File: src/rtl/timestamp_clk_gen.sv
// Programmable timestamp clock divider with per-channel glitch-free gating,
// a shadow timestamp counter with overflow tracking, and a synchronous restart.
module timestamp_clk_gen #(
    parameter int unsigned NCH   = 4,
    parameter int unsigned DIV_W = 8,
    parameter int unsigned TS_W  = 16,
    parameter int unsigned OVF_W = 16
) (
    input  logic             timestamp_int_clk,
    input  logic             cpu_resetn,
    input  logic             run,
    input  logic [DIV_W-1:0] div_ratio,
    input  logic [NCH-1:0]   ch_enable,
    input  logic             sync_req,
    output logic [NCH-1:0]   ts_clk_out,
    output logic [TS_W-1:0]  ts_count,
    output logic [OVF_W-1:0] ovf_count,
    output logic             ovf_pulse,
    output logic             sync_ack,
    output logic             div_clk
);

    logic [DIV_W-1:0] div_cnt;
    logic [DIV_W-1:0] r_q;

    logic [DIV_W-1:0] div_cnt_d;
    logic [DIV_W-1:0] r_d;
    logic             div_clk_d;
    logic [NCH-1:0]   ts_clk_d;
    logic [TS_W-1:0]  ts_count_d;
    logic [OVF_W-1:0] ovf_count_d;
    logic             ovf_pulse_d;
    logic             sync_ack_d;

    logic [DIV_W-1:0] ratio_sat;
    logic [DIV_W-1:0] r_eff;
    logic             half_end;
    logic             ts_wrap;

    // r_q is 0 only straight after reset; the live ratio stands in until the first load
    assign ratio_sat = (div_ratio == '0) ? DIV_W'(1) : div_ratio;
    assign r_eff     = (r_q == '0) ? ratio_sat : r_q;
    assign half_end  = (div_cnt >= (r_eff - DIV_W'(1)));
    assign ts_wrap   = &ts_count;

    // Next-state: restart beats counting; ratio only reloads on a phase boundary
    always_comb begin
        div_cnt_d   = div_cnt;
        r_d         = r_eff;
        div_clk_d   = div_clk;
        ts_clk_d    = ts_clk_out;
        ts_count_d  = ts_count;
        ovf_count_d = ovf_count;
        ovf_pulse_d = 1'b0;
        sync_ack_d  = 1'b0;

        if (sync_req) begin
            div_cnt_d   = '0;
            r_d         = ratio_sat;
            div_clk_d   = 1'b0;
            ts_clk_d    = '0;
            ts_count_d  = '0;
            ovf_count_d = '0;
            sync_ack_d  = 1'b1;
        end else if (run) begin
            if (half_end) begin
                div_cnt_d = '0;
                div_clk_d = ~div_clk;
                r_d       = ratio_sat;
                if (!div_clk) begin
                    // Enables are sampled only at the rising edge, so pulses are whole or absent
                    ts_clk_d   = ch_enable;
                    ts_count_d = ts_count + TS_W'(1);
                    if (ts_wrap) begin
                        ovf_pulse_d = 1'b1;
                        ovf_count_d = ovf_count + OVF_W'(1);
                    end
                end else begin
                    ts_clk_d = '0;
                end
            end else begin
                div_cnt_d = div_cnt + DIV_W'(1);
            end
        end
    end

    // State and output registers
    always_ff @(posedge timestamp_int_clk or negedge cpu_resetn) begin
        if (!cpu_resetn) begin
            div_cnt    <= '0;
            r_q        <= '0;
            div_clk    <= 1'b0;
            ts_clk_out <= '0;
            ts_count   <= '0;
            ovf_count  <= '0;
            ovf_pulse  <= 1'b0;
            sync_ack   <= 1'b0;
        end else begin
            div_cnt    <= div_cnt_d;
            r_q        <= r_d;
            div_clk    <= div_clk_d;
            ts_clk_out <= ts_clk_d;
            ts_count   <= ts_count_d;
            ovf_count  <= ovf_count_d;
            ovf_pulse  <= ovf_pulse_d;
            sync_ack   <= sync_ack_d;
        end
    end

endmodule

File: config.mk
export PLATFORM = asap7
export DESIGN_NAME = timestamp_clk_gen
export DESIGN_NICKNAME = d
export VERILOG_FILES = /design/src/rtl/timestamp_clk_gen.sv
export SDC_FILE = /design/constraint.sdc
export NUM_CORES = 1
export LEC_CHECK = 0
export BUFFER_PORTS_ARGS = -buffer_cell BUFx2_ASAP7_75t_R
export CORE_MARGIN = 1.5
export CORE_UTILIZATION = 50
export CORNER = TC
export DETAILED_ROUTE_END_ITERATION = 10
export PLACE_DENSITY = 0.72
export REMOVE_ABC_BUFFERS = 1
export SLEW_MARGIN = 15
export SYNTH_ARGS = -nofsm -noshare
export SYNTH_HDL_FRONTEND = slang
export SYNTH_SLANG_ARGS = --single-unit
File: constraint.sdc
# times in ps, capacitances in fF
create_clock -name timestamp_int_clk -period 1095 [get_ports timestamp_int_clk]
set_clock_uncertainty 15 [all_clocks]
set_input_delay 54.75 -clock timestamp_int_clk [delete_from_list [all_inputs] [get_ports timestamp_int_clk]]
set_output_delay 54.75 -clock timestamp_int_clk [all_outputs]
set_load 5 [all_outputs]
File: asap7_excerpts/config.mk
# Some lines of asap7/config.mk
# A value set with ?= is a default, which the design's own settings replace.
export DONT_USE_CELLS          = *x1p*_ASAP7* *xp*_ASAP7*
export DONT_USE_CELLS          += SDF* ICG*
export IO_PLACER_H             ?= M4
export IO_PLACER_V             ?= M5
export PLACE_DENSITY ?= 0.60
export MIN_ROUTING_LAYER       ?= M2
export MIN_CLK_ROUTING_LAYER   ?= M4
export MAX_ROUTING_LAYER       ?= M7
File: asap7_excerpts/tech.lef
# Some lines of asap7/lef/asap7_tech_1x_201209.lef
LAYER M1
  TYPE ROUTING ;
  DIRECTION VERTICAL ;
  PITCH 0.036 ;
  WIDTH 0.018 ;
END M1
LAYER M2
  TYPE ROUTING ;
  DIRECTION HORIZONTAL ;
  WIDTH 0.018 ;
  PITCH 0.045 0.036 ;
END M2
LAYER M3
  TYPE ROUTING ;
  DIRECTION VERTICAL ;
  PITCH 0.036 ;
  WIDTH 0.018 ;
END M3
LAYER M4
  TYPE ROUTING ;
  DIRECTION HORIZONTAL ;
  PITCH 0.048 ;
  WIDTH 0.024 ;
END M4
LAYER M5
  TYPE ROUTING ;
  DIRECTION VERTICAL ;
  PITCH 0.048 ;
  WIDTH 0.024 ;
END M5
LAYER M6
  TYPE ROUTING ;
  DIRECTION HORIZONTAL ;
  PITCH 0.064 ;
  WIDTH 0.032 ;
END M6
LAYER M7
  TYPE ROUTING ;
  DIRECTION VERTICAL ;
  PITCH 0.064 ;
  WIDTH 0.032 ;
  TYPE ROUTING ;
  DIRECTION VERTICAL ;
END M7
# Some lines of asap7/lef/asap7sc7p5t_28_R_1x_220121a.lef
SITE asap7sc7p5t
  CLASS CORE ;
  SIZE 0.054 BY 0.270 ;
END asap7sc7p5t
File: asap7_excerpts/setRC.tcl
# Some lines of asap7/setRC.tcl
# Resistance in kohm and capacitance in fF, per um of wire. Final timing uses extracted values instead.
set_layer_rc -layer M2 -resistance 4.62311E-02 -capacitance 1.84542E-01
set_layer_rc -layer M3 -resistance 3.63251E-02 -capacitance 1.53955E-01
set_layer_rc -layer M4 -resistance 2.03083E-02 -capacitance 1.89434E-01
set_layer_rc -layer M5 -resistance 1.93005E-02 -capacitance 1.71593E-01
set_layer_rc -layer M6 -resistance 1.18619E-02 -capacitance 1.76146E-01
set_layer_rc -layer M7 -resistance 1.25311E-02 -capacitance 1.47030E-01
set_wire_rc -signal -resistance 3.23151E-02 -capacitance 1.73323E-01
set_wire_rc -clock -resistance 5.13971E-02 -capacitance 1.44549E-01
File: asap7_excerpts/cells.lib
/* An excerpt, not the whole library; the values are those that the flow read. It holds, for a
   selection of cell families, the type with the most total area after synthesis of the first run.
   Some cells of the worst setup path after synthesis of the first run are included. Some of that
   path's arcs have their delay table, with only the index points near the path's slews and loads.
   Of an arc's conditions, only those that set its delay on the path are kept. Further tables are
   examples, with their first few index points only. Units and nominal conditions, the same in each
   file, are given once. Other cells, attributes and tables are omitted. */
/* asap7/lib/NLDM/asap7sc7p5t_AO_RVT_TT_nldm_211120.lib.gz */
library (asap7sc7p5t_AO_RVT_TT_nldm_211120) {
  delay_model : table_lookup;
  capacitive_load_unit (1,ff);
  leakage_power_unit : "1pW";
  time_unit : "1ps";
  voltage_unit : "1V";
  input_threshold_pct_fall : 50;
  input_threshold_pct_rise : 50;
  nom_temperature : 25;
  nom_voltage : 0.7;
  output_threshold_pct_fall : 50;
  output_threshold_pct_rise : 50;
  slew_lower_threshold_pct_fall : 10;
  slew_lower_threshold_pct_rise : 10;
  slew_upper_threshold_pct_fall : 90;
  slew_upper_threshold_pct_rise : 90;
  operating_conditions (PVT_0P7V_25C) {
    process : 1;
    temperature : 25;
    voltage : 0.7;
  }
  lu_table_template (delay_template_7x7_x1) {
    variable_1 : input_net_transition;
    variable_2 : total_output_net_capacitance;
  }
  cell (AOI21x1_ASAP7_75t_R) {
    area : 0.11664;
    leakage_power () {
      value : 126.959;
    }
    pin (Y) {
      direction : output;
      function : "(!A1 * !B) + (!A2 * !B)";
      timing () {
        related_pin : "B";
        timing_sense : negative_unate;
        timing_type : combinational;
        when : "(A1 * !A2)";
        cell_rise (delay_template_7x7_x1) {
          index_1 ("10, 20, 40");
          index_2 ("1.44, 2.88, 5.76");
          values ( \
            "14.7002, 20.4118, 31.6265", \
            "17.9231, 23.5692, 34.8207", \
            "23.2923, 30.0869, 41.5055" \
          );
        }
      }
    }
    pin (A1) {
      direction : input;
      capacitance : 1.11252;
    }
    pin (A2) {
      direction : input;
      capacitance : 0.963289;
    }
    pin (B) {
      direction : input;
      capacitance : 1.13437;
    }
  }
}
/* asap7/lib/NLDM/asap7sc7p5t_INVBUF_RVT_TT_nldm_220122.lib.gz */
library (asap7sc7p5t_INVBUF_RVT_TT_nldm_211120) {
  lu_table_template (delay_template_7x7_x1) {
    variable_1 : input_net_transition;
    variable_2 : total_output_net_capacitance;
  }
  cell (BUFx3_ASAP7_75t_R) {
    area : 0.08748;
    pin (Y) {
      direction : output;
      function : "A";
      timing () {
        related_pin : "A";
        timing_sense : positive_unate;
        timing_type : combinational;
        cell_rise (delay_template_7x7_x1) {
          index_1 ("20, 40");
          index_2 ("1.44, 2.88, 5.76");
          values ( \
            "20.3993, 22.7706, 26.961", \
            "25.6271, 28.069, 32.3295" \
          );
        }
      }
    }
    pin (A) {
      direction : input;
      capacitance : 0.62959;
    }
  }
}
/* asap7/lib/NLDM/asap7sc7p5t_OA_RVT_TT_nldm_211120.lib.gz */
library (asap7sc7p5t_OA_RVT_TT_nldm_211120) {
  lu_table_template (delay_template_7x7_x1) {
    variable_1 : input_net_transition;
    variable_2 : total_output_net_capacitance;
  }
  cell (OA21x2_ASAP7_75t_R) {
    area : 0.10206;
    leakage_power () {
      value : 177.822;
    }
    pin (Y) {
      direction : output;
      function : "(A1 * B) + (A2 * B)";
      timing () {
        related_pin : "A2";
        timing_sense : positive_unate;
        timing_type : combinational;
        cell_rise (delay_template_7x7_x1) {
          index_1 ("10, 20");
          index_2 ("1.44, 2.88, 5.76");
          values ( \
            "21.9589, 25.6327, 31.9927", \
            "25.0815, 28.7889, 35.1427" \
          );
        }
      }
    }
    pin (A1) {
      direction : input;
      capacitance : 0.554684;
    }
    pin (A2) {
      direction : input;
      capacitance : 0.584891;
    }
    pin (B) {
      direction : input;
      capacitance : 0.572654;
    }
  }
}
/* asap7/lib/NLDM/asap7sc7p5t_SEQ_RVT_TT_nldm_220123.lib */
library (asap7sc7p5t_SEQ_RVT_TT_nldm_220123) {
  lu_table_template (delay_template_7x7) {
    variable_1 : input_net_transition;
    variable_2 : total_output_net_capacitance;
  }
  power_lut_template (passive_power_template_7x1) {
    variable_1 : input_transition_time;
  }
  cell (DFFASRHQNx1_ASAP7_75t_R) {
    area : 0.37908;
    leakage_power () {
      value : 288.555;
    }
    pin (QN) {
      direction : output;
      function : "IQN";
      timing () {
        related_pin : "CLK";
        timing_sense : non_unate;
        timing_type : rising_edge;
        cell_fall (delay_template_7x7) {
          index_1 ("5, 10");
          index_2 ("2.88, 5.76");
          values ( \
            "67.2161, 80.6453", \
            "68.9454, 82.3745" \
          );
        }
      }
    }
    pin (CLK) {
      direction : input;
      capacitance : 0.462899;
      internal_power () {
        when : "(!D * !RESETN * !SETN * !QN)";
        rise_power (passive_power_template_7x1) {
          index_1 ("5, 10");
          values ( \
            "0.267014, 0.264108" \
          );
        }
      }
    }
    pin (D) {
      direction : input;
      capacitance : 0.561679;
    }
    pin (RESETN) {
      direction : input;
      capacitance : 0.73979;
    }
    pin (SETN) {
      direction : input;
      capacitance : 1.07945;
    }
    ff (IQN,IQNN) {
      clear : "!SETN";
      clocked_on : "CLK";
      next_state : "!D";
      preset : "!RESETN";
    }
  }
}
/* asap7/lib/NLDM/asap7sc7p5t_SIMPLE_RVT_TT_nldm_211120.lib.gz */
library (asap7sc7p5t_SIMPLE_RVT_TT_nldm_211120) {
  lu_table_template (delay_template_7x7_x1) {
    variable_1 : input_net_transition;
    variable_2 : total_output_net_capacitance;
  }
  power_lut_template (power_template_7x7_x1) {
    variable_1 : input_transition_time;
    variable_2 : total_output_net_capacitance;
  }
  cell (AND3x1_ASAP7_75t_R) {
    area : 0.08748;
    leakage_power () {
      value : 100.76;
    }
    pin (Y) {
      direction : output;
      function : "(A * B * C)";
      internal_power () {
        related_pin : "C";
        rise_power (power_template_7x7_x1) {
          index_1 ("5, 10");
          index_2 ("0.72, 1.44, 2.88");
          values ( \
            "0.0961498, 0.100344, 0.104852", \
            "0.092988, 0.09699, 0.101525" \
          );
        }
      }
    }
    pin (A) {
      direction : input;
      capacitance : 0.589755;
    }
    pin (B) {
      direction : input;
      capacitance : 0.553015;
    }
    pin (C) {
      direction : input;
      capacitance : 0.55229;
    }
  }
  cell (AND4x1_ASAP7_75t_R) {
    area : 0.10206;
    pin (Y) {
      direction : output;
      function : "(A * B * C * D)";
      timing () {
        related_pin : "D";
        timing_sense : positive_unate;
        timing_type : combinational;
        cell_rise (delay_template_7x7_x1) {
          index_1 ("20, 40");
          index_2 ("0.72, 1.44");
          values ( \
            "32.0554, 36.2086", \
            "34.6562, 38.8643" \
          );
        }
      }
    }
    pin (A) {
      direction : input;
      capacitance : 0.59462;
    }
    pin (B) {
      direction : input;
      capacitance : 0.552521;
    }
    pin (C) {
      direction : input;
      capacitance : 0.549304;
    }
    pin (D) {
      direction : input;
      capacitance : 0.567779;
    }
  }
  cell (OR3x1_ASAP7_75t_R) {
    area : 0.08748;
    pin (Y) {
      direction : output;
      function : "(A) + (B) + (C)";
      timing () {
        related_pin : "C";
        timing_sense : positive_unate;
        timing_type : combinational;
        cell_fall (delay_template_7x7_x1) {
          index_1 ("10, 20, 40");
          index_2 ("0.72, 1.44, 2.88, 5.76");
          values ( \
            "29.074, 32.6708, 38.621, 48.8835", \
            "31.1625, 34.7543, 40.6799, 50.9759", \
            "34.8504, 38.4776, 44.4442, 54.7112" \
          );
        }
      }
    }
    pin (A) {
      direction : input;
      capacitance : 0.591509;
    }
    pin (B) {
      direction : input;
      capacitance : 0.553062;
    }
    pin (C) {
      direction : input;
      capacitance : 0.553348;
    }
  }
  cell (OR4x1_ASAP7_75t_R) {
    area : 0.10206;
    pin (Y) {
      direction : output;
      function : "(A) + (B) + (C) + (D)";
      timing () {
        related_pin : "D";
        timing_sense : positive_unate;
        timing_type : combinational;
        cell_fall (delay_template_7x7_x1) {
          index_1 ("20, 40, 80");
          index_2 ("1.44, 2.88, 5.76");
          values ( \
            "43.6281, 50.2253, 61.2706", \
            "47.0284, 53.5922, 64.6341", \
            "52.0525, 58.8766, 70.0989" \
          );
        }
      }
    }
    pin (A) {
      direction : input;
      capacitance : 0.596175;
    }
    pin (B) {
      direction : input;
      capacitance : 0.551855;
    }
    pin (C) {
      direction : input;
      capacitance : 0.547777;
    }
    pin (D) {
      direction : input;
      capacitance : 0.567232;
    }
  }
}
# The excerpt's cells in the synthesized netlist of the first run
[synth_cells_by_type]
columns = ["lib_cell", "count", "total_area_um2"]
rows = [
  ["DFFASRHQNx1", 55, 20.849],
  ["AND3x1", 37, 3.237],
  ["AOI21x1", 25, 2.916],
  ["OA21x2", 27, 2.756],
  ["OR3x1", 19, 1.662],
  ["AND4x1", 9, 0.919],
  ["OR4x1", 8, 0.816],
  ["BUFx3", 2, 0.175],
  ["other types (27)", 202, 17.933],
  ["all cells", 384, 51.263],
]

# Worst setup path after synthesis of the first run, arc by arc
# OpenSTA, ideal clock, no wires.
[synth_path_start]
path_kind = "register to register"
launch_clock_arrival_ps = 0.0
[synth_path_arcs]
columns = ["lib_cell", "arc", "edges", "in_slew_ps", "load_cap_fF", "cell_delay_ps", "out_arrival_ps"]
rows = [
  ["DFFASRHQNx1", "CLK -> QN", "rise -> fall", 0.0, 3.30, 67.5, 67.5],
  ["OR4x1", "D -> Y", "fall -> fall", 40.8, 4.06, 58.2, 125.7],
  ["OR4x1", "D -> Y", "fall -> fall", 36.5, 3.65, 56.0, 181.7],
  ["OR4x1", "D -> Y", "fall -> fall", 34.0, 2.76, 52.0, 233.7],
  ["OR3x1", "C -> Y", "fall -> fall", 28.3, 3.06, 42.9, 276.6],
  ["OR3x1", "C -> Y", "fall -> fall", 27.6, 3.08, 42.8, 319.4],
  ["OR3x1", "C -> Y", "fall -> fall", 27.8, 1.53, 36.6, 356.0],
  ["OR2x2", "B -> Y", "fall -> fall", 18.0, 1.70, 27.3, 383.3],
  ["AOI21x1", "B -> Y", "fall -> rise", 12.1, 2.76, 20.6, 403.9],
  ["BUFx3", "A -> Y", "rise -> rise", 34.3, 5.56, 30.5, 434.4],
  ["AND4x1", "D -> Y", "rise -> rise", 20.9, 0.58, 31.4, 465.8],
  ["OA21x2", "A2 -> Y", "rise -> rise", 14.6, 0.56, 21.1, 487.0],
]
[synth_path_end]
arrival_time_ps = 487.0
required_ps = 1061.2
setup_slack_ps = 574.2

==> results of run 1 <==
==> report_power, final <==
| group | switching [W] | internal, W | leakage (nW) |
|---|---|---|---|
| combinational | 0.0000154 | 0.0000103 | 33.3 |
| sequential | 0.00000204 | 0.0000379 | 8.18 |
| clock | 0.0000191 | 0.00000986 | 0.819 |
==> final cells by class <==
cell class / instances / area [um^2] / share of cell area [%]
tie: 55 / 2.41 / 3.98
clock buffer: 7 / 0.642 / 1.06
tap: 74 / 2.16 / 3.57
multi-input combinational: 254 / 26.7 / 44.1
inverter: 61 / 2.67 / 4.41
timing repair buffer: 68 / 4.99 / 8.25
sequential: 55 / 20.8 / 34.5
clock inverter: 1 / 0.0875 / 0.145
==> flip-flops by register name, indices dropped and copies added (netlist names) <==
register,count
ts_count,16
ovf_count,16
div_cnt,8
sync_ack,1
ovf_pulse,1
ts_clk_out,4
r_q,8
div_clk,1
==> worst max-delay path by stage <==
| stage | slack [ps] | startpoint | to |
|---|---|---|---|
| after global placement | 513 | ts_count[0] | ovf_count[0] |
| after floorplan | 538 | ts_count[0] | ovf_count[0] |
| after detailed placement | 508 | ts_count[0] | ovf_count[0] |
| after CTS | 497 | ts_count[0] | ovf_count[0] |
| after global routing | 475 | ts_count[0] | ovf_count[0] |
| final | 490 | ts_count[0] | ovf_count[0] |
==> per-layer routing <==
| layer | vias up | part of all wire, % |
|---|---|---|
| M4 | 35 | 10 |
| M6 | 0 | 0 |
| M1 | 1531 | - |
| M5 | 0 | 2.5 |
| M3 | 261 | 47 |
| M7 | - | 0 |
| M2 | 2229 | 40 |
==> cells in the mapped netlist (7+ instances only) <==
cell type and number:
AOI21x1 25, BUFx2 10, AO221x1 7, AND2x2 14, OR4x1 8, OR3x1 19
OAI21x1 8, OA211x2 9, AO21x1 33, NAND2x1 7, INVx1 61, DFFASRHQNx1 55
AND4x1 9, AND3x1 37, OA21x2 27, NOR2x1 18
==> stage by stage <==
step | std cells | power (W)
after floorplan | 425 | 0.0000604
after detailed placement | 555 | 0.0000663
final | 575 | 0.0000946
after global placement | 555 | 0.0000660
after global routing | 575 | 0.0000982
after CTS | 575 | 0.0000953
==> timing repair <==
| action | CTS | global route |
|---|---|---|
| endpoints found under the hold margin | 12 | 0 |
| resized for setup | 0 | 0 |
| hold buffers | 12 | 0 |
==> worst max-delay path, stage by stage (launching register included) <==
cell and delay (ps):
DFFASRHQNx1 84, OR4x1 61, OR4x1 60, OR4x1 54
OR3x1 45, OR3x1 45, OR3x1 38, OR2x2 28
AOI21x1 78, XNOR2x2 51, AND2x2 20
==> cells by family (layout without fill, tap and decap cells) <==
| group | count (synthesis) | count (layout) |
|---|---|---|
| buffers and inverters | 74 | 137 |
| AND/OR/NAND/NOR | 122 | 122 |
| other | 1 | 55 |
| XOR/XNOR | 4 | 4 |
| flip-flops | 55 | 55 |
| AO/OA/AOI/OAI | 128 | 128 |
==> reports/qor.yml, run 1 <==
finish:
  post-route-util_pct: 59.9
  area_growth_pct: 17.9
  antenna_cells: 0
  fillers: 568
  final_nets: 516
  final_cell_mix: "BUFx2, INVx1, DFFASRHQNx1, TIEHIx1, AND3x1"
  layout.cells.most_common: "BUFx2"
  drive_gt1_share_pct: 28.7
  fin_area_um2: 60.4
power:
  p_leak_nw: 42.3
  powerDensity_mw_per_mm2: 1560
  peakVddDrop_v: 0.000605
timing:
  drv_slew: 0
  period_needed_ps: 605
  hold_viol: 0
  max_slew_margin_pct: 42.8
  worst_pin_slew_ps: 183
  fmax_mhz: 1650
  rsz0062_at_grt: "false"
  fin_setup_tns_ps: 0
  finalWorstSetupSlack_ps: 490
  finalCritPeriodShare_pct: 55.2
  hold_ws_ps: 3.94
  setup_viol: 0
synthesis:
  avgSynthCellArea_um2: 0.133
  synthAdderAreaFrac_pct: 0
  seq_area_frac_synth_pct: 40.7
  synthCells: 384
  synth-compound-area-share_pct: 29.0
  ys_top_cells_by_area: "DFFASRHQNx1, AND3x1, AOI21x1"
  ys_seq_elements: 55
  ys_async_sr_fraction_pct: 100
  ys_warn_count: 1
  ys_types: 35
  synth_comb_area_leader: "compound AO/OA/AOI/OAI gates"
  synthSimpleGateAreaFrac_pct: 21.7
  synth_area_leader_cell: "DFFASRHQNx1"
  synth_flop_cell: "DFFASRHQNx1"
  synth-xor-area-share_pct: 1.25
  synth_top_cell_area_share_pct: 40.7
  syn-cell-area_um2: 51.3
detailed_routing:
  route.m4.wl_um: 103
  wire_per_inst_um: 1.79
  m2_length_um: 414
  vias_per_cell: 7.05
  drt.antenna.violating_nets: 0
  drc_errors: 0
  routed_wl_um: 1030
  via_count: 4056
  drtIter0Drc: 102
  drtPass1Iterations: 4
  wl_m3_um: 485
floorplanning:
  coreArea_um2: 101
  dieArea_um2: 172
  die_y_um: 13.1
  rows: 37
  die_w_um: 13.1
  start_util_pct: 50.8
  ioPinCount: 55
clock_tree:
  path_clk_slew_ps: 52
  numCtsBuffers: 5
  clock-root-buffer: "BUFx2"
  cts_setup_buffers: 0
  cts_tree: "built"
  htree_num_levels: 2
  cts.sinks: 55
  cts_buffer_depth: 2
  clock_latency_ps: 61
global_route:
  track_usage_pct: 7.14
  globalRoutem2Util_pct: 17.1
  busiest_layer: "M2"
  use_m3_pct: 13.7
  gr-total-overflow: 0
  grt_pass1_wl_um: 1700
  use_m4_pct: 2.50
  grt_pass1_vias: 3583
  grt_max_degree: 56
run:
  maxCapViolCount: 0
placement:
  io_buffers: 54
  place.detailed.hpwl_um: 752
  place_ws_ps: 508
  place_congestion: 0.546
  postPlaceCellArea_um2: 58.8
hold_path:
  hold_depth: 3
  whs_endpoint: "ts_clk_out[3]"
  min_from: "ch_enable[3]"
  hp-class: "in -> reg"
critical_path:
  crit_arrival_ps: 635
  r2r_cells: 10
  start_kind: "flip-flop"
  rr_endpoint: "ovf_count[0]"
  r2r_start: "ts_count[0]"
  critPathKind: "reg -> reg"
  cp_data_required_time_ps: 1125
  endpoint_kind: "flip-flop"
  timing.reg2reg.setup_slack_ps: 490
  cp_max_fo: 22
run_status:
  status: "finished, final reports clean"
Note: power is estimated with default switching activity, not from simulation.
==> inputs of run 2 (changes only) <==
==> constraint.sdc (replaced) <==
# times in ps, capacitances in fF
create_clock -name timestamp_int_clk -period 590 [get_ports timestamp_int_clk]
set_clock_uncertainty 15 [all_clocks]
set_input_delay 29.5 -clock timestamp_int_clk [delete_from_list [all_inputs] [get_ports timestamp_int_clk]]
set_output_delay 29.5 -clock timestamp_int_clk [all_outputs]
set_load 5 [all_outputs]
==> run 2 against run 1 <==
  * Critical path depth rose by 1
  * Register-to-register slack got worse by 460 ps
  * Sequential cell count did not move
  * Total power rose by 90%
  * Design area rose by 4.0%
==> reports/qor.yml, run 2 (same netlist as run 1, synthesis figures left out) <==
placement:
  place_ws_ps: 40.2  # was 508 ps
  postPlaceCellArea_um2: 59.1  # was 58.8 um^2
  io_buffers: 54  # unchanged
  place_congestion: 0.557  # was 0.546
  place.detailed.hpwl_um: 781  # was 752 um
hold_path:
  hp-class: "in -> async"  # was in -> reg
clock_tree:
  cts_tree: "built"  # unchanged
  cts_resized: 0  # unchanged
  clock_latency_ps: 64  # was 61 ps
  numCtsBuffers: 5  # unchanged
  cts.sinks: 55  # unchanged
  clock-root-buffer: "BUFx2"  # unchanged
  cts_buffer_depth: 2  # unchanged
  htree_num_levels: 2  # unchanged
  path_clk_slew_ps: 57  # was 52 ps
critical_path:
  worstPathCellList: "OR4x1 > OR4x1 > OR4x1 > OR3x1 > OR3x1 > OR3x1 > OR2x2 > AOI21x1 > BUFx3 > AND4x1 > OA21x2"  # was OR4x1 > OR4x1 > OR4x1 > OR3x1 > OR3x1 > OR3x1 > OR2x2 > AOI21x1 > XNOR2x2 > AND2x2
  cp_data_required_time_ps: 625  # was 1125 ps
  critical_path.top_delay_family: "simple AND/OR/NAND/NOR gates"  # unchanged
  endpoint_kind: "flip-flop"  # unchanged
  critPathSlowestCell: "DFFASRHQNx1"  # unchanged
  cp_max_fo: 6  # was 22
  max_stage_delay_ps: 85  # was 84 ps
  critPathKind: "reg -> reg"  # unchanged
  start_kind: "flip-flop"  # unchanged
  timing.reg2reg.setup_slack_ps: 26  # was 490 ps
  crit_arrival_ps: 599  # was 635 ps
  crit_buf_inv: 1  # was 0
finish:
  final_nets: 546  # was 516
  top_regs: "ovf_count (16), ts_count (16)"  # unchanged
  drive_gt1_share_pct: 32.8  # was 28.7%
  fin_area_um2: 62.9  # was 60.4 um^2
  final_cell_mix: "BUFx2, INVx1, DFFASRHQNx1, TIEHIx1, AND3x1"  # unchanged
  layout.cells.most_common: "BUFx2"  # unchanged
  antenna_cells: 0  # unchanged
  area_growth_pct: 22.6  # was 17.9%
timing:
  drv_slew: 0  # unchanged
  finalWorstSetupSlack_ps: 25.9  # was 490 ps
  fin_setup_tns_ps: 0  # unchanged
  setup_viol: 0  # unchanged
  worst_pin_slew_ps: 251  # was 183 ps
  max_slew_margin_pct: 21.5  # was 42.8%
  fmax_mhz: 1770  # was 1650 MHz
  hold_viol: 0  # unchanged
  rsz0062_at_grt: "false"  # unchanged
  period_needed_ps: 564  # was 605 ps
  finalCritPeriodShare_pct: 95.6  # was 55.2%
power:
  powerDensity_mw_per_mm2: 2870  # was 1560 mW/mm^2
  peakVddDrop_v: 0.00122  # was 0.000605 V
  p_leak_nw: 44.8  # was 42.3 nW
  power_w: 0.000180  # was 0.0000946 W
global_route:
  gr-total-overflow: 0  # unchanged
  track_usage_pct: 7.55  # was 7.14%
  grt_pass1_vias: 3741  # was 3583
  grt_pass1_wl_um: 1770  # was 1700 um
  grt_max_degree: 56  # unchanged
detailed_routing:
  vias_per_cell: 6.90  # was 7.05
  wire_per_inst_um: 1.79  # about the same
  drtPass1Iterations: 4  # unchanged
  drc_errors: 0  # unchanged
  routed_wl_um: 1080  # was 1030 um
  drtIter0Drc: 115  # was 102
  drt.antenna.violating_nets: 0  # unchanged
  via_count: 4172  # was 4056
run_status:
  status: "finished, final reports clean"  # unchanged
floorplanning:
  start_util_pct: 50.8  # unchanged
  rows: 37  # unchanged
  coreArea_um2: 101  # unchanged
  dieArea_um2: 172  # unchanged
  ioPinCount: 55  # unchanged
  die_y_um: 13.1  # unchanged
  die_w_um: 13.1  # unchanged
run:
  maxCapViolCount: 0  # unchanged
[run 2: cell count changes in the layout (fill, tap and decap cells not counted)]
| cell | delta |
|---|---|
| BUFx10 | -1 |
| BUFx2 | +26 |
| BUFx3 | +3 |
| CKINVDCx5p33 | +1 |
| INVx4 | -1 |
| INVx5 | +1 |
| INVx6 | +1 |
[run 2: layer usage]
| layer | vias to the layer above | GRT usage [%] | wire, um |
|---|---|---|---|
| M7 | - | 0 | 0 |
| M6 | 0 | 0 | 0 |
| M5 | 0 | 1.74 | 29 |
| M4 | 32 | 2.59 | 120 |
| M3 | 270 | 14.9 | 516 |
| M2 | 2279 | 17.5 | 417 |
| M1 | 1591 | - | - |
[run 2: per-stage QoR]
stage | instances | utilization, % | hold WS, ps
after global placement | 558 | 58.6 | 37.9
after CTS | 603 | 62.2 | 0.217
after detailed placement | 558 | 58.6 | 38.8
final | 605 | 62.3 | 7.20
after global routing | 605 | 62.3 | 2.86
after floorplan | 425 | - | -6.66
[run 2: worst paths after layout]
path	depth (start not counted)	startpoint	to
worst min register to register	1	ts_count[14]	ts_count[14]
worst max register to register	11	ts_count[0]	ovf_count[9]
max in group asynchronous	2	cpu_resetn	ts_count[13]
worst max-delay path	11	ts_count[0]	ovf_count[9]
min in group timestamp_int_clk	5	ch_enable[1]	ts_clk_out[1]
worst min-delay path	2	cpu_resetn	div_cnt[6]
[run 2: what timing repair did]
item	CTS	global route
setup buffers	0	0
hold buffers	37	2
endpoints found under the hold margin	45	2
[run 2: cell type report]
| cell class | count | area, um^2 |
|---|---|---|
| well taps | 74 | 2.16 |
| clock inverters | 3 | 0.539 |
| flip-flops and latches | 55 | 20.8 |
| tie cells | 55 | 2.41 |
| fillers | 550 | 38.0 |
| repair buffers | 98 | 7.22 |
| clock buffers | 5 | 0.365 |
| inverters | 61 | 2.67 |
| multi-input cells | 254 | 26.7 |
[run 2: power breakdown]
group	switching, W	internal [W]	total [W]
registers	0.00000384	0.0000704	0.0000742
clock network	0.0000413	0.0000127	0.0000540
logic	0.0000299	0.0000219	0.0000519
[run 2: worst register-to-register path: cells and delay by family (launching register included)]
kind	cells	stage delay, ps
AOI/OAI and AO/OA	2	52
and+or+nand+nor	8	365
DFF	1	85
buffers and inverters	1	34
==> inputs of run 3 (changes only) <==
--- a/config.mk
+++ b/config.mk
@@ -10,7 +10,7 @@
 export CORE_UTILIZATION = 50
 export CORNER = TC
 export DETAILED_ROUTE_END_ITERATION = 10
-export PLACE_DENSITY = 0.72
+export PLACE_DENSITY = 0.68
 export REMOVE_ABC_BUFFERS = 1
 export SLEW_MARGIN = 15
 export SYNTH_ARGS = -nofsm -noshare
==> run 3 against run 2 <==
  * Global-route usage hardly changed
  * Critical path depth unchanged
  * Routed wire length is 0.46% higher
  * Clock-buffer cell count unchanged
  * Critical path type unchanged
  * Largest cell class unchanged
  * Largest power group unchanged
==> reports/qor.yml, run 3 (same netlist as run 1, synthesis figures left out) <==
run_status:
  status: "finished, final reports clean"  # unchanged
floorplanning:
  dieArea_um2: 172  # unchanged
  coreArea_um2: 101  # unchanged
  die_w_um: 13.1  # unchanged
  die_y_um: 13.1  # unchanged
  ioPinCount: 55  # unchanged
  rows: 37  # unchanged
  start_util_pct: 50.8  # unchanged
finish:
  drive_gt1_share_pct: 32.4  # was 32.8%
  antenna_cells: 0  # unchanged
  final_cell_mix: "BUFx2, INVx1, DFFASRHQNx1, TIEHIx1, AND3x1"  # unchanged
  final-seq-area_um2: 20.8  # unchanged
  fillers: 599  # was 550
  layout.cells.most_common: "BUFx2"  # unchanged
  top_regs: "ovf_count (16), ts_count (16)"  # unchanged
  fin_area_um2: 62.6  # was 62.9 um^2
  multi_input_area_um2: 26.7  # unchanged
  final_nets: 543  # was 546
  area_growth_pct: 22.2  # was 22.6%
detailed_routing:
  drc_errors: 0  # unchanged
  wl_m3_um: 527  # was 516 um
  via_count: 4138  # was 4172
  route.m4.wl_um: 122  # was 120 um
  drt.antenna.violating_nets: 0  # unchanged
  vias_per_cell: 6.87  # was 6.90
  wire_per_inst_um: 1.81  # was 1.79 um
  routed_wl_um: 1090  # was 1080 um
  drtPass1Iterations: 4  # unchanged
  m2_length_um: 412  # was 417 um
  drtIter0Drc: 81  # was 115
timing:
  period_needed_ps: 562  # was 564 ps
  fin_setup_tns_ps: 0  # unchanged
  max_slew_margin_pct: 22.5  # was 21.5%
  worst_pin_slew_ps: 248  # was 251 ps
  hold_viol: 0  # unchanged
  setup_viol: 0  # unchanged
  finalWorstSetupSlack_ps: 27.9  # was 25.9 ps
  rsz0062_at_grt: "false"  # unchanged
  fmax_mhz: 1780  # was 1770 MHz
  drv_slew: 0  # unchanged
  finalCritPeriodShare_pct: 95.3  # was 95.6%
clock_tree:
  htree_num_levels: 2  # unchanged
  cts_tree: "built"  # unchanged
  path_clk_slew_ps: 57  # about the same
  clock_latency_ps: 65  # was 64 ps
  cts_setup_buffers: 0  # unchanged
  clock-root-buffer: "BUFx2"  # unchanged
  numCtsBuffers: 5  # unchanged
  cts_buffer_depth: 2  # unchanged
  cts.sinks: 55  # unchanged
global_route:
  grt_pass1_vias: 3733  # was 3741
  gr-total-overflow: 0  # unchanged
  grt_pass1_wl_um: 1780  # was 1770 um
  grt_max_degree: 56  # unchanged
  track_usage_pct: 7.57  # was 7.55%
placement:
  place_congestion: 0.558  # was 0.557
  place_ws_ps: 37.9  # was 40.2 ps
  place.detailed.hpwl_um: 787  # was 781 um
  postPlaceCellArea_um2: 58.9  # was 59.1 um^2
  io_buffers: 54  # unchanged
critical_path:
  endpoint_kind: "flip-flop"  # unchanged
  start_kind: "flip-flop"  # unchanged
  crit_arrival_ps: 598  # was 599 ps
  cp_max_fo: 22  # was 6
  cp_data_required_time_ps: 626  # was 625 ps
  critPathKind: "reg -> reg"  # unchanged
hold_path:
  hp-class: "in -> reg"  # was in -> async
power:
  swShare_pct: 41.5  # was 41.6%
  p_int_w: 0.000105  # about the same
  p_leak_nw: 44.4  # was 44.8 nW
  powerDensity_mw_per_mm2: 2870  # about the same
  pwr-share-clk_pct: 29.8  # was 30.0%
  peakVddDrop_v: 0.00117  # was 0.00122 V
  power.switching_w: 0.0000744  # was 0.0000750 W
  pwr-share-comb_pct: 28.8  # about the same
  seq_power_share_pct: 41.4  # was 41.2%
  power_w: 0.000179  # was 0.000180 W
run:
  maxCapViolCount: 0  # unchanged
-- run 3: cell count changes in the layout (fill, tap and decap cells not counted), sizes merged --
cell,delta
BUF,-3
-- run 3: worst paths after layout --
path,slack (ps),to,depth (start not counted),startpoint
hold reg to reg,48,ts_count[1],1,ts_count[1]
max in group asynchronous,500,r_q[6],2,cpu_resetn
setup / recovery,28,ovf_count[9],11,ts_count[0]
setup reg to reg,28,ovf_count[9],11,ts_count[0]
min in group asynchronous,8,r_q[2],2,cpu_resetn
hold / removal,3,r_q[6],4,div_ratio[6]
-- run 3: worst max-delay path, cell delays in order, from the launching register on --
cell and delay (ps):
DFFASRHQNx1 85, OR4x1 61, OR4x1 59, OR4x1 54, OR3x1 45, OR3x1 45, OR3x1 39, OR2x2 29
AOI21x1 13, BUFx3 42, AND4x1 37, OA21x2 21
-- run 3: power by group through the flow --
| stage | Combinational [W] | Clock, W | Sequential [W] |
|---|---|---|---|
| 6_report | 0.0000517 | 0.0000534 | 0.0000743 |
| 5_1_grt | 0.0000546 | 0.0000569 | 0.0000746 |
| 4_1_cts | 0.0000516 | 0.0000541 | 0.0000742 |
| 3_5_place_dp | 0.0000464 | 0 | 0.0000769 |
| 3_3_place_gp | 0.0000461 | 0 | 0.0000768 |
| 2_1_floorplan | 0.0000359 | 0 | 0.0000762 |
-- run 3: metal layers --
metal	part of all wire (%)	vias up	global-route usage [%]
M1	-	1585	-
M6	0	0	0
M7	0	-	0
M3	48	253	14.9
M5	2.2	0	1.57
M4	11	29	2.75
M2	38	2271	17.7
-- run 3: area by class of cell --
type | instances | share of cell area (%)
inverter | 61 | 4.26
clock buffer | 5 | 0.582
tie | 55 | 3.84
timing repair buffer | 95 | 11.1
clock inverter | 3 | 0.885
multi-input combinational | 254 | 42.6
tap | 74 | 3.45
sequential | 55 | 33.3
-- run 3: what timing repair did --
action / CTS / global route
resized for setup: 0 / 0
hold endpoints to repair: 48 / 0
hold buffers: 38 / 0
-- run 3: metrics by stage --
step                      hold slack (ps)  std cells  utilization, %
after floorplan                     -6.66        425               -
after global placement               37.9        556            58.4
after detailed placement             38.3        556            58.4
after CTS                           0.609        602            62.1
after global routing                0.989        602            62.1
final                                2.95        602            62.1
